--- src/rtl/sap1_pkg.sv ---
// Shared definitions for the SAP-1 MAR/RAM program loader.
package sap1_pkg;
  localparam int ADDR_W_DEF = 4;
  localparam int DATA_W_DEF = 8;
  localparam int WE_CNT_W   = 4;

  typedef enum logic [1:0] {IDLE, SETUP, WRITE, HOLD} ld_state_e;
endpackage

--- src/rtl/sap1_rise_det.sv ---
// Rising-edge detector: previous level is registered, rise_o = d_i & ~prev.
module sap1_rise_det (
  input  logic clk,
  input  logic clr,
  input  logic d_i,
  output logic rise_o
);
  logic prev_q;

  always_ff @(posedge clk or posedge clr) begin
    if (clr) prev_q <= 1'b0;
    else     prev_q <= d_i;
  end

  assign rise_o = d_i & ~prev_q;
endmodule

--- src/rtl/sap1_mar_loader.sv ---
// SAP-1 memory address register plus front-panel RAM write sequencer.
// Optional build macro SAP1_AUTOINC_EN: auto-incrementing program address.
module sap1_mar_loader
  import sap1_pkg::*;
#(
  parameter int ADDR_W    = ADDR_W_DEF,
  parameter int DATA_W    = DATA_W_DEF,
  parameter int WE_CYCLES = 2
) (
  input  logic              clk,
  input  logic              clr,
  input  logic              prog,
  input  logic              n_lm,
  input  logic              n_ce_in,
  input  logic [ADDR_W-1:0] bus_in,
  input  logic [ADDR_W-1:0] sw_addr,
  input  logic [DATA_W-1:0] sw_data,
  input  logic              wr_req,
  output logic [ADDR_W-1:0] mar_q,
  output logic [ADDR_W-1:0] ram_a,
  output logic [DATA_W-1:0] ram_d,
  output logic              ram_n_ce,
  output logic              ram_n_we,
  output logic              wr_busy,
  output logic              wr_done
);
  localparam logic [WE_CNT_W-1:0] WE_LOAD = WE_CNT_W'(WE_CYCLES - 1);

  ld_state_e             state_q, state_d;
  logic [WE_CNT_W-1:0]   cnt_q, cnt_d;
  logic [ADDR_W-1:0]     mar_reg_q;
  logic [ADDR_W-1:0]     addr_q, addr_d;
  logic [DATA_W-1:0]     data_q, data_d;
  logic                  mode_q;
  logic                  n_ce_q, n_we_q, wr_done_q;
  logic                  rise, start;
`ifdef SAP1_AUTOINC_EN
  logic                  seed_q;
`endif

  sap1_rise_det u_rise (
    .clk    (clk),
    .clr    (clr),
    .d_i    (wr_req),
    .rise_o (rise)
  );

  always_comb begin
    state_d = state_q;
    cnt_d   = cnt_q;
    start   = 1'b0;
    addr_d  = addr_q;
    data_d  = data_q;
    case (state_q)
      IDLE: if (rise && mode_q) begin
        state_d = SETUP;
        start   = 1'b1;
      end
      SETUP: begin
        state_d = WRITE;
        cnt_d   = WE_LOAD;
      end
      WRITE: if (cnt_q == '0) state_d = HOLD;
             else             cnt_d   = cnt_q - 1'b1;
      HOLD:    state_d = IDLE;
      default: state_d = IDLE;
    endcase
    if (start) begin
      data_d = sw_data;
`ifdef SAP1_AUTOINC_EN
      addr_d = seed_q ? sw_addr : addr_q + 1'b1;
`else
      addr_d = sw_addr;
`endif
    end
  end

  always_ff @(posedge clk or posedge clr) begin
    if (clr) begin
      state_q   <= IDLE;
      cnt_q     <= '0;
      mar_reg_q <= '0;
      addr_q    <= '0;
      data_q    <= '0;
      mode_q    <= 1'b0;
      n_ce_q    <= 1'b1;
      n_we_q    <= 1'b1;
      wr_done_q <= 1'b0;
    end else begin
      state_q   <= state_d;
      cnt_q     <= cnt_d;
      addr_q    <= addr_d;
      data_q    <= data_d;
      if (!prog && !n_lm) mar_reg_q <= bus_in;
      // Mode is frozen for the whole write cycle, including its start edge.
      if (state_q == IDLE && !start) mode_q <= prog;
      n_ce_q    <= (state_d == IDLE);
      n_we_q    <= (state_d != WRITE);
      wr_done_q <= (state_q == HOLD);
    end
  end

`ifdef SAP1_AUTOINC_EN
  always_ff @(posedge clk or posedge clr) begin
    if (clr)         seed_q <= 1'b1;
    else if (!mode_q) seed_q <= 1'b1;
    else if (start)  seed_q <= 1'b0;
  end
  assign mar_q = mode_q ? addr_q : mar_reg_q;
`else
  assign mar_q = mar_reg_q;
`endif

  // clr forces the pass-through enable high so the RAM is released during reset.
  assign ram_a    = mode_q ? addr_q : mar_reg_q;
  assign ram_d    = data_q;
  assign ram_n_ce = mode_q ? n_ce_q : (n_ce_in | clr);
  assign ram_n_we = mode_q ? n_we_q : 1'b1;
  assign wr_busy  = (state_q != IDLE);
  assign wr_done  = wr_done_q;
endmodule

--- config.mk ---
export PLATFORM = asap7
export DESIGN_NAME = sap1_mar_loader
export DESIGN_NICKNAME = d
export VERILOG_FILES = /design/src/rtl/sap1_pkg.sv /design/src/rtl/sap1_rise_det.sv /design/src/rtl/sap1_mar_loader.sv
export SDC_FILE = /design/constraint.sdc
export NUM_CORES = 1
export LEC_CHECK = 0
export BUFFER_PORTS_ARGS = -buffer_cell BUFx4_ASAP7_75t_R
export CAP_MARGIN = 20
export CORE_MARGIN = 1.5
export CORE_UTILIZATION = 47
export CORNER = WC
export DETAILED_ROUTE_END_ITERATION = 10
export PLACE_DENSITY = 0.76
export SETUP_SLACK_MARGIN = 15.0
export SYNTH_ARGS = -nofsm -noshare
export SYNTH_HDL_FRONTEND = slang
export SYNTH_SLANG_ARGS = --single-unit
--- constraint.sdc ---
# times in ps, capacitances in fF
create_clock -name clk -period 290 [get_ports clk]
set_input_delay 58 -clock clk [delete_from_list [all_inputs] [get_ports clk]]
set_output_delay 58 -clock clk [all_outputs]
set_load 0.5 [all_outputs]
# After elaboration in Yosys (flattened, before gate mapping)
# Index checks and enable logic that the tools add are counted.
[totals] word_cells=41 regBits=27
[classes] reduce_logical=12 n_eq_ne=5 bitwise_logic=3 n_mux=10 add_sub_neg=1
[ops] op="4-bit 2-to-1 mux" count=2
[ops] op="2-bit case mux with 4 select lines" count=1
[ops] op="4-bit case mux with 2 select lines" count=1
[ops] op="2-bit == test, second input constant" count=2
[ops] op="2-bit logical NOT" count=2
[ops] op="4-bit logical NOT" count=1
[ops] op="1-bit 2-to-1 mux" count=4
[ops] op="2-bit 2-to-1 mux" count=2
[ops] op="2-bit != test, second input constant" count=2
[ops] op="2-bit nonzero test" count=2
[ops] op="4-bit by 1-bit subtractor with 4-bit output, second input constant" count=1
[ops] op="1-bit logical AND" count=3
[ops] op="1-bit logical NOT" count=3
[ops] op="2-bit by 1-bit == test with 1-bit output, second input constant" count=1
[ops] op="2-bit AND reduction" count=1
[ops] op="1-bit AND" count=1
[ops] op="1-bit NOT" count=1
[ops] op="1-bit bitwise OR" count=1

# Depth between registers and ports, before layout
# Gate-level depths: netlist of run 1.
[logic_depth] ltp_word=7 depth_mapped=5

# Hierarchy
# A second synthesis of run 1 with hierarchy kept.
[hier_totals] hier_cells=136 area_unflattened_um2=20.208
[by_module_without_submodules] module="sap1_mar_loader" instances=1 area_each_um2=19.596 cells_per_inst=132
[by_module_without_submodules] module="sap1_rise_det" instances=1 area_each_um2=0.612 cells_per_inst=4

# Worst setup path after synthesis of run 1
# OpenSTA, ideal clock, no wires.
[synth_timing] kind="register to register" startpoint="reg state_q[0]" endpoint="reg addr_q[0]" path_slack_ps=-5.4 synth_period_minus_slack_ps=295.4 required_ps=256.0 setup_time_ps=34.0 path_stages_with_launch=5 path_buffers=1 arrival_ps=261.4 cell_sequence="DFFASRHQNx1 AND4x2 BUFx6f AO21x1 OA21x2"
[synth_via] elab_chain_cells=2
[synth_lines] item="from (decl)" line_no="sap1_mar_loader.sv:29" rtl="ld_state_e state_q, state_d;"
[synth_lines] item="from (signal assigned)" line_no="sap1_mar_loader.sv:90" rtl="state_q <= state_d;"
[synth_lines] item="2-bit logical NOT" line_no="sap1_mar_loader.sv:54" rtl="case (state_q)"
[synth_lines] item="1-bit 2-to-1 mux" line_no="sap1_mar_loader.sv:54"
[synth_lines] item="to (signal assigned)" line_no="sap1_mar_loader.sv:92" rtl="addr_q <= addr_d;"
[synth_lines] item="to (decl)" line_no="sap1_mar_loader.sv:32" rtl="logic [ADDR_W-1:0] addr_q, addr_d;"
# Every way passes these cells.
# A chain may end at the register's enable or synchronous reset.

# Final worst setup path of run 1
[layout_timing] startpoint="reg mode_q" endpoint="out ram_a[2]"
[layout_via] elab_chain_cells=1
[layout_lines] item="from (decl)" line_no="sap1_mar_loader.sv:34" rtl="logic mode_q;"
[layout_lines] item="from (signal assigned)" line_no="sap1_mar_loader.sv:96" rtl="if (state_q == IDLE && !start) mode_q <= prog;"
[layout_lines] item="4-bit 2-to-1 mux" line_no="sap1_mar_loader.sv:115" rtl="assign ram_a = mode_q ? addr_q : mar_reg_q;"
[layout_lines] item="to (decl)" line_no="sap1_mar_loader.sv:20" rtl="output logic [ADDR_W-1:0] ram_a,"
# Every way passes these cells.

==> results.json, run 1 <==
{
  "syn_inst": 134,
  "wire_per_inst_um": 1.69,
  "die_h_um": 9.43,
  "relSlewSlack_pct": 71.4,
  "nets": 267,
  "synth_most_common_cell": "DFFASRHQNx1",
  "synth_cell_type_count": 26,
  "crit_path_max_incr_delay_ps": 129,
  "vias_per_cell": 5.72,
  "rr_startpoint": "mode_q$_DFFE_PP0P_",
  "clk_pin_slew_ps": 71,
  "yosysTopAreaCell": "DFFASRHQNx1",
  "first_global_vias": 1579,
  "finalPower_uw": 524,
  "cts_tree": "done",
  "startpoint": "mode_q$_DFFE_PP0P_",
  "violations": "setup timing",
  "final_antenna_net_count": 0,
  "diodes": 0,
  "synth_top_area_share_pct": 52.6,
  "htreeDepth": 1,
  "first_pass_iters": 2,
  "fin_cells": 290,
  "rsz0062_at_grt": "true",
  "vdd_ir_drop_max_v": 0.00760,
  "fmax_ghz": 2.58,
  "drcViolationCount": 0,
  "hold_violations": 0,
  "p_per_area_mw_per_mm2": 16600,
  "path_common_cell": "BUFx6f",
  "ys_seq_elements": 27,
  "detailroute.via_count": 1659,
  "finalSetupViolations": 37,
  "drive_gt1_share_pct": 54.9,
  "hpwl_um": 323,
  "synth_area_um2": 19.5,
  "p_leak_uw": 0.358,
  "pre_cts_ws_ps": -7.67,
  "status": "finished with violations",
  "cp_num_cells": 4,
  "placedInstanceArea_um2": 26.7,
  "yosys-top-cells-area": "DFFASRHQNx1 53%, OA21x2 11%, AO21x1 6.3%, NAND2x1 5.8%, INVx1 5.6%",
  "totalWireLength_um": 489,
  "worstSetupEndpointType": "output pin",
  "numCtsBuffers": 3,
  "drtIter0Drc": 2,
  "startpoint_type": "register",
  "worst_slew_pin_slew_ps": 91.4,
  "crit_chain": "BUFx6f > NAND2x1 > OA21x2 > BUFx6f",
  "path_class": "reg -> out",
  "crit_family": "flip-flops",
  "fin_crit_sh_pct": 134,
  "multi_input_area_um2": 7.28,
  "final.fill_count": 154,
  "finalInstanceArea_um2": 31.6,
  "syn_avg_cell_area_um2": 0.145,
  "holdPathStages": 2,
  "clk_latency_ps": 76,
  "dieArea_um2": 89.0,
  "gp_congestion": 0.486,
  "grt_max_degree": 20,
  "dp_cells": 255,
  "hold_path.class": "in -> reg",
  "syn_to_final_growth_pct": 62.2,
  "grt_use_total_pct": 6.60,
  "critPathBufInv": 2,
  "reg2reg_depth": 6,
  "worst_ep_arrival_time_ps": 330,
  "async_flop_share_pct": 100,
  "regArea_um2": 10.2,
  "maxCapViolCount": 0,
  "ys.warnings.count": 1,
  "synth_ff_type": "DFFASRHQNx1",
  "fin_tns_setup_ps": -1275,
  "rows": 23,
  "core_area_um2": 39.6,
  "worstPathRequired_ps": 232,
  "cts-root-buf": "BUFx2",
  "hold_start": "wr_req",
  "grt_overflow_total": 0,
  "min_period_ps": 388,
  "cts_max_path_buffers": 2,
  "die_w_um": 9.43,
  "synth-seq-area-share_pct": 52.6,
  "drv_slew": 0,
  "grt_pass1_wl_um": 750,
  "critPathMaxFanout": 8,
  "pin_count": 42,
  "layout_setup_ws_ps": -98.3,
  "cp_slowest_cell": "DFFASRHQNx1",
  "synth_common_cells": "27 x DFFASRHQNx1, 25 x INVx1, 21 x OA21x2, 14 x AO21x1, 13 x NAND2x1",
  "clkSinkCount": 27,
  "worst_clock_skew_ps": 9.32,
  "start_util_pct": 49.2,
  "io_buffers": 41
}
==> metrics by stage <==
stage	utilization [%]	hold WS, ps
5_1_grt	79.7	4.22
4_1_cts	76.8	9.83
3_3_place_gp	67.4	107
6_report	79.7	10.1
3_5_place_dp	67.4	107
2_1_floorplan	-	39.1
==> final cells by class <==
cell class                      count  area share (%)
Clock buffer                        4            1.34
Inverter                           26            4.16
Multi-Input combinational cell     72            23.1
Sequential cell                    27            32.4
Tap cell                           46            4.25
Tie cell                           27            3.74
Timing Repair Buffer               88            31.0
==> timing repair <==
action | in CTS | in global routing
pin swaps | 9 | 10
setup endpoints to repair | 40 | 40
setup buffers | 21 | 11
hold buffers | 0 | 0
endpoints found under the hold margin | 0 | 0
cloned | 1 | 1
gates resized for setup | 60 | 23
==> power by group <==
part / switching [uW] / internal [uW] / leakage [uW]
clock: 25.2 / 19.8 / 0.00707
combinational: 123 / 209 / 0.285
sequential: 17.0 / 129 / 0.0665
==> worst paths after layout <==
| check | end | slack [ps] |
|---|---|---|
| hold / removal | u_rise.prev_q$_DFF_PP0_ | 10 |
| setup reg to reg | addr_q[3]$_DFFE_PP0P_ | -47 |
| hold reg to reg | wr_done$_DFF_PP0_ | 114 |
| max in group asynchronous | n_we_q$_DFF_PP1_ | 198 |
| setup / recovery | ram_a[2] | -98 |
| min in group asynchronous | ram_d[4]$_DFFE_PP0P_ | 20 |
==> worst reg2reg max path, delay by kind of cell, from the launching register on <==
family,cells,stage delay [ps]
buffers and inverters,4,111
and+or+nand+nor,1,34
DFF,1,122
AOI/OAI and AO/OA,1,44
==> placed cells by master, fill, tap and decap left out, drive strengths merged, types with 2 or more instances in the layout <==
cell / n
BUF: 92
DFFASRHQN: 27
TIEHI: 27
INV: 26
OA21: 21
NAND2: 16
AO21: 14
OA211: 3
AND3: 3
OR3: 3
AND4: 2
==> cells by family (layout without fill, tap and decap cells) <==
| logic type | Yosys count | count (layout) | synth area share (%) |
|---|---|---|---|
| AOI/OAI and AO/OA | 40 | 40 | 20.3 |
| xor gates and xnor gates | 1 | 1 | 0.825 |
| adders and majority gates | 1 | 1 | 0.675 |
| buffers and inverters | 35 | 118 | 11.1 |
| DFF | 27 | 27 | 52.6 |
| other | 1 | 27 | 0.225 |
| and+or+nand+nor | 29 | 30 | 14.2 |
==> state kept, by name (all words and copies together) (netlist names) <==
| register | flops |
|---|---|
| ram_d | 8 |
| mode_q | 1 |
| u_rise.prev_q | 1 |
| state_q | 2 |
| addr_q | 4 |
| n_ce_q | 1 |
| n_we_q | 1 |
| wr_done | 1 |
| cnt_q | 4 |
| mar_q | 4 |
==> per-layer routing <==
layer	track usage, %	wire length (um)	up-vias	share of wire (%)
M6	0	0	0	0
M4	1.52	37	31	7.6
M2	13.0	155	884	32
M7	0	0	-	0
M5	2.14	26	2	5.3
M3	15.1	270	119	55
M1	-	-	623	-
Note: power is estimated with default switching activity, not from simulation.
==> inputs of run 2 (changes only) <==
--- a/config.mk
+++ b/config.mk
@@ -8,10 +8,10 @@
 export BUFFER_PORTS_ARGS = -buffer_cell BUFx4_ASAP7_75t_R
 export CAP_MARGIN = 20
 export CORE_MARGIN = 1.5
-export CORE_UTILIZATION = 47
+export CORE_UTILIZATION = 52
 export CORNER = WC
 export DETAILED_ROUTE_END_ITERATION = 10
-export PLACE_DENSITY = 0.76
+export PLACE_DENSITY = 0.8
 export SETUP_SLACK_MARGIN = 15.0
 export SYNTH_ARGS = -nofsm -noshare
 export SYNTH_HDL_FRONTEND = slang
==> constraint.sdc (replaced) <==
# times in ps, capacitances in fF
create_clock -name clk -period 390 [get_ports clk]
set_input_delay 78 -clock clk [delete_from_list [all_inputs] [get_ports clk]]
set_output_delay 78 -clock clk [all_outputs]
set_load 0.5 [all_outputs]
==> run 2 against run 1 <==
The flow still finishes with violations (setup timing). Global-route usage is 0.62 points lower. Combinational power decreased by 46%. Clock-buffer cell count did not move. First-iteration DRC count rose to 16 times the previous value. Register-to-register slack improved by 87 ps. Total power shrank 39%. Final area shrank 14%. Sequential share of layout area is 5.4 points higher. Critical path type unchanged. Largest cell class unchanged.
==> results.json, run 2 (same netlist as run 1, synthesis figures left out) <==
{
  "status": "finished with violations",
  "violations": "setup timing",
  "finalPower_uw": 322,
  "p_per_area_mw_per_mm2": 11900,
  "gp_congestion": 0.479,
  "io_buffers": 41,
  "regArea_um2": 10.2,
  "p_int_uw": 219,
  "finalInstanceArea_um2": 27.1,
  "vias_per_cell": 5.83,
  "power_frac_seq_pct": 33.6,
  "first_pass_iters": 2,
  "dieArea_um2": 83.1,
  "hold_violations": 0,
  "fmax_ghz": 2.47,
  "diodes": 0,
  "wl_m3_um": 197,
  "fin_hold_ws_ps": 30.6,
  "worstSetupEndpointType": "output pin",
  "p_clk_share_pct": 10.1,
  "grt_pass1_wl_um": 630,
  "utilization_pct": 74.7,
  "wire_per_inst_um": 1.56,
  "placedInstanceArea_um2": 25.5,
  "core_area_um2": 36.2,
  "start_util_pct": 53.7,
  "p_leak_uw": 0.262,
  "worstPathRequired_ps": 312,
  "hold_path.class": "in -> reg",
  "clk_latency_ps": 74,
  "layout_setup_ws_ps": -14.1,
  "path_class": "reg -> out",
  "nets": 230,
  "die_h_um": 9.12,
  "rows": 22,
  "drv_slew": 0,
  "clkSinkCount": 27,
  "relSlewSlack_pct": 45.0,
  "worst_clock_skew_ps": 8.36,
  "clk_pin_slew_ps": 68,
  "grt_overflow_total": 0,
  "startpoint_type": "register",
  "fin_crit_sh_pct": 104,
  "pre_cts_ws_ps": 61.2,
  "drive_gt1_share_pct": 44.0,
  "wl_m2_um": 127,
  "wl_m4_um": 34,
  "cts_max_path_buffers": 2,
  "vdd_ir_drop_max_v": 0.00433,
  "drcViolationCount": 0,
  "layout_common_cells": "35 x BUFx4, 27 x DFFASRHQNx1, 27 x TIEHIx1",
  "pin_count": 42,
  "critPathMaxFanout": 5,
  "final.fill_count": 185,
  "numCtsBuffers": 3,
  "totalWireLength_um": 392,
  "drtIter0Drc": 31,
  "detailroute.via_count": 1463,
  "die_w_um": 9.12,
  "largest_reg_flops": 8,
  "finalSetupViolations": 5,
  "maxCapViolCount": 0,
  "htreeDepth": 1,
  "min_period_ps": 404,
  "worst_ep_arrival_time_ps": 326,
  "first_global_vias": 1402,
  "cts_tree": "done",
  "rsz0062_at_grt": "true",
  "grt_use_total_pct": 5.98,
  "cts-root-buf": "BUFx2",
  "multi_input_area_um2": 7.19,
  "p_comb_share_pct": 56.2,
  "final_antenna_net_count": 0,
  "hpwl_um": 314,
  "layout_commonest_cell": "BUFx4",
  "grt_max_degree": 16,
  "syn_to_final_growth_pct": 39.2,
  "worst_slew_pin_slew_ps": 176,
  "p_switching_uw": 102,
  "switching_share_pct": 31.8
}
## run 2: worst paths after layout
kind / slack [ps] / start / cells after the start / to
worst max-delay path: -14 / mode_q$_DFFE_PP0P_ / 4 / ram_a[2]
worst min-delay path: 31 / wr_req / 2 / u_rise.prev_q$_DFF_PP0_
worst max register to register: 39 / state_q[0]$_DFF_PP0_ / 4 / state_q[0]$_DFF_PP0_
worst min register to register: 111 / state_q[0]$_DFF_PP0_ / 2 / wr_done$_DFF_PP0_
max in group asynchronous: 208 / clr / 3 / addr_q[3]$_DFFE_PP0P_
min in group asynchronous: 46 / clr / 2 / ram_d[3]$_DFFE_PP0P_
## run 2: area by class of cell
cell class | count | share of cell area (%)
sequential | 27 | 37.8
multi-input combinational | 71 | 26.5
timing repair buffer | 52 | 20.7
tap | 44 | 4.74
tie | 27 | 4.36
inverter | 26 | 4.31
clock buffer | 4 | 1.56
## run 2: power groups by stage
stage / Sequential [uW] / Combinational (uW) / Clock (uW)
2_1_floorplan: 107 / 113 / 0
3_3_place_gp: 108 / 156 / 0
3_5_place_dp: 109 / 159 / 0
4_1_cts: 108 / 179 / 33.3
5_1_grt: 110 / 190 / 35.2
6_report: 108 / 181 / 32.7
## run 2: routing by layer
metal  vias to the layer above  track usage [%]  share of wire (%)
M7                           -                0                  0
M6                           0                0                  0
M5                           0             2.70                7.9
M4                          32             1.89                8.7
M3                          92             12.3                 50
M2                         791             12.3                 32
M1                         548                -                  -
## run 2: repair_timing
| action | 4_1_cts | 5_1_grt |
|---|---|---|
| endpoints found under the hold margin | 0 | 1 |
| gates cloned | 1 | 0 |
| resized for setup | 22 | 5 |
| hold buffers | 0 | 1 |
| pin swaps | 1 | 1 |
| endpoints found under the setup margin | 7 | 7 |
| setup buffers | 3 | 2 |
## run 2: worst max-delay path: stages, from the launching register on
cell and delay, ps:
DFFASRHQNx1 129, BUFx6f 47, NAND2x1 17, OA21x2 37, BUFx6f 22
## run 2: metrics by stage
step           instances  TNS [ps]
4_1_cts              249     -75.1
3_5_place_dp         241         0
5_1_grt              251      -130
2_1_floorplan        160         0
3_3_place_gp         241         0
6_report             251     -64.0
==> inputs of run 3 (changes only) <==
--- a/config.mk
+++ b/config.mk
@@ -7,6 +7,7 @@
 export LEC_CHECK = 0
 export BUFFER_PORTS_ARGS = -buffer_cell BUFx4_ASAP7_75t_R
 export CAP_MARGIN = 20
+export CORE_ASPECT_RATIO = 0.75
 export CORE_MARGIN = 1.5
 export CORE_UTILIZATION = 52
 export CORNER = WC
==> run 3 against run 2 <==
Sequential share of layout area is 0.68 points lower. Worst hold slack worse by 3.1 ps. Worst setup slack got worse by 5.0 ps. Critical path depth unchanged. Clock-buffer cell count did not move. Highest routed layer unchanged. Total power is 3.1% higher. Largest power group unchanged. Utilization is 1.9 points higher. Fmax decreased by 1.2%. First-iteration DRC count grew 42%. The flow still finishes with violations (setup timing). Clock skew is 0.72 ps higher.
==> results.json, run 3 (same netlist as run 1, synthesis figures left out) <==
{
  "first_pass_iters": 3,
  "vdd_ir_drop_max_v": 0.00379,
  "nets": 238,
  "die_h_um": 8.30,
  "path_common_cell": "BUFx6f",
  "hpwl_um": 316,
  "finalPower_uw": 332,
  "maxCapViolCount": 0,
  "grt_use_total_pct": 6.00,
  "rows": 19,
  "r2r_slack_ps": 29,
  "crit_family": "flip-flops",
  "crit_path_max_incr_delay_ps": 129,
  "cp_slowest_cell": "DFFASRHQNx1",
  "startpoint": "mode_q$_DFFE_PP0P_",
  "rr_startpoint": "mode_q$_DFFE_PP0P_",
  "fin_crit_sh_pct": 105,
  "wire_per_inst_um": 1.62,
  "min_period_ps": 409,
  "path_class": "reg -> out",
  "startpoint_type": "register",
  "worstPathRequired_ps": 312,
  "cts_max_path_buffers": 2,
  "final.fill_count": 186,
  "largest_reg_flops": 8,
  "layout_common_cells": "35 x BUFx4, 27 x DFFASRHQNx1, 27 x TIEHIx1",
  "syn_to_final_growth_pct": 41.8,
  "grt_max_degree": 16,
  "relSlewSlack_pct": 49.3,
  "rsz0062_at_grt": "true",
  "clk_latency_ps": 77,
  "fmax_ghz": 2.44,
  "utilization_pct": 76.6,
  "drtIter0Drc": 44,
  "pin_count": 42,
  "violations": "setup timing",
  "hold_path.class": "in -> reg",
  "vias_per_cell": 5.87,
  "final_antenna_net_count": 0,
  "detailroute.via_count": 1486,
  "fin_hold_ws_ps": 27.4,
  "status": "finished with violations",
  "grt_overflow_total": 0,
  "core_area_um2": 36.0,
  "hold_violations": 0,
  "clk_pin_slew_ps": 71,
  "cts-root-buf": "BUFx2",
  "cts_tree": "done",
  "critPathBufInv": 2,
  "htreeDepth": 1,
  "drcViolationCount": 0,
  "die_w_um": 10.1,
  "layout_setup_ws_ps": -19.1,
  "p_leak_uw": 0.270,
  "worst_clock_skew_ps": 9.08,
  "critPathMaxFanout": 5,
  "hold_start": "wr_req",
  "reg2reg_depth": 6,
  "finalSetupViolations": 5,
  "grt_pass1_wl_um": 636,
  "numCtsBuffers": 3,
  "drive_gt1_share_pct": 46.5,
  "drv_slew": 0,
  "crit_chain": "BUFx6f > NAND2x1 > OA21x2 > BUFx6f",
  "worstSetupEndpointType": "output pin",
  "timing.rr.end": "ram_d[7]$_DFFE_PP0P_",
  "clkSinkCount": 27,
  "totalWireLength_um": 409,
  "io_buffers": 41,
  "start_util_pct": 54.0,
  "gp_congestion": 0.528,
  "worst_ep_arrival_time_ps": 331,
  "worst_slew_pin_slew_ps": 162,
  "p_per_area_mw_per_mm2": 12100,
  "layout_commonest_cell": "BUFx4",
  "hold_end": "u_rise.prev_q$_DFF_PP0_",
  "holdPathStages": 2,
  "first_global_vias": 1334,
  "diodes": 0,
  "dieArea_um2": 83.5
}
-- run 3: per-stage QoR --
step / TNS [ps] / area [um^2] / setup WS, ps / instances
after floorplan: 0 / 20.6 / 94.6 / 160
after global placement: 0 / 25.4 / 63.9 / 237
after detailed placement: 0 / 25.4 / 62.5 / 237
after CTS: -80.8 / 26.8 / -19.2 / 246
after global routing: -138 / 27.6 / -31.1 / 253
final: -79.9 / 27.6 / -19.1 / 253
-- run 3: where the power goes --
group	internal, uW	leakage [uW]	switching [uW]
Clock	14.7	0.00707	18.8
Combinational	115	0.196	76.0
Sequential	95.9	0.0665	12.0
-- run 3: worst max path at each step --
stage | end | cells after the start
after global routing | ram_a[1] | 4
after detailed placement | ram_a[3] | 4
after global placement | ram_a[3] | 4
final | ram_a[1] | 4
after CTS | ram_a[1] | 4
after floorplan | addr_q[0]$_DFFE_PP0P_ | 4
-- run 3: area by class of cell --
cell class                 instances  area, um^2  share of cell area (%)
inverter                          26        1.17                    4.23
tie                               27        1.18                    4.28
clock buffer                       4       0.423                    1.53
tap                               38        1.11                    4.02
sequential                        27        10.2                    37.1
timing repair buffer              59        6.07                    22.0
multi-input combinational         72        7.39                    26.8
-- run 3: layer usage --
layer / vias to the layer above / GRT usage [%] / routed length, um
M1: 565 / - / -
M2: 768 / 13.6 / 148
M3: 128 / 11.2 / 180
M4: 25 / 2.89 / 55
M5: 0 / 1.89 / 24
M6: 0 / 0 / 0
M7: - / 0 / 0
-- run 3: what timing repair did --
item,CTS,global route
gates resized for setup,21,6
gates cloned,1,1
hold endpoints to repair,0,1
endpoints found under the setup margin,6,19
pin swaps,2,0
hold buffers,0,1
setup buffers,4,5
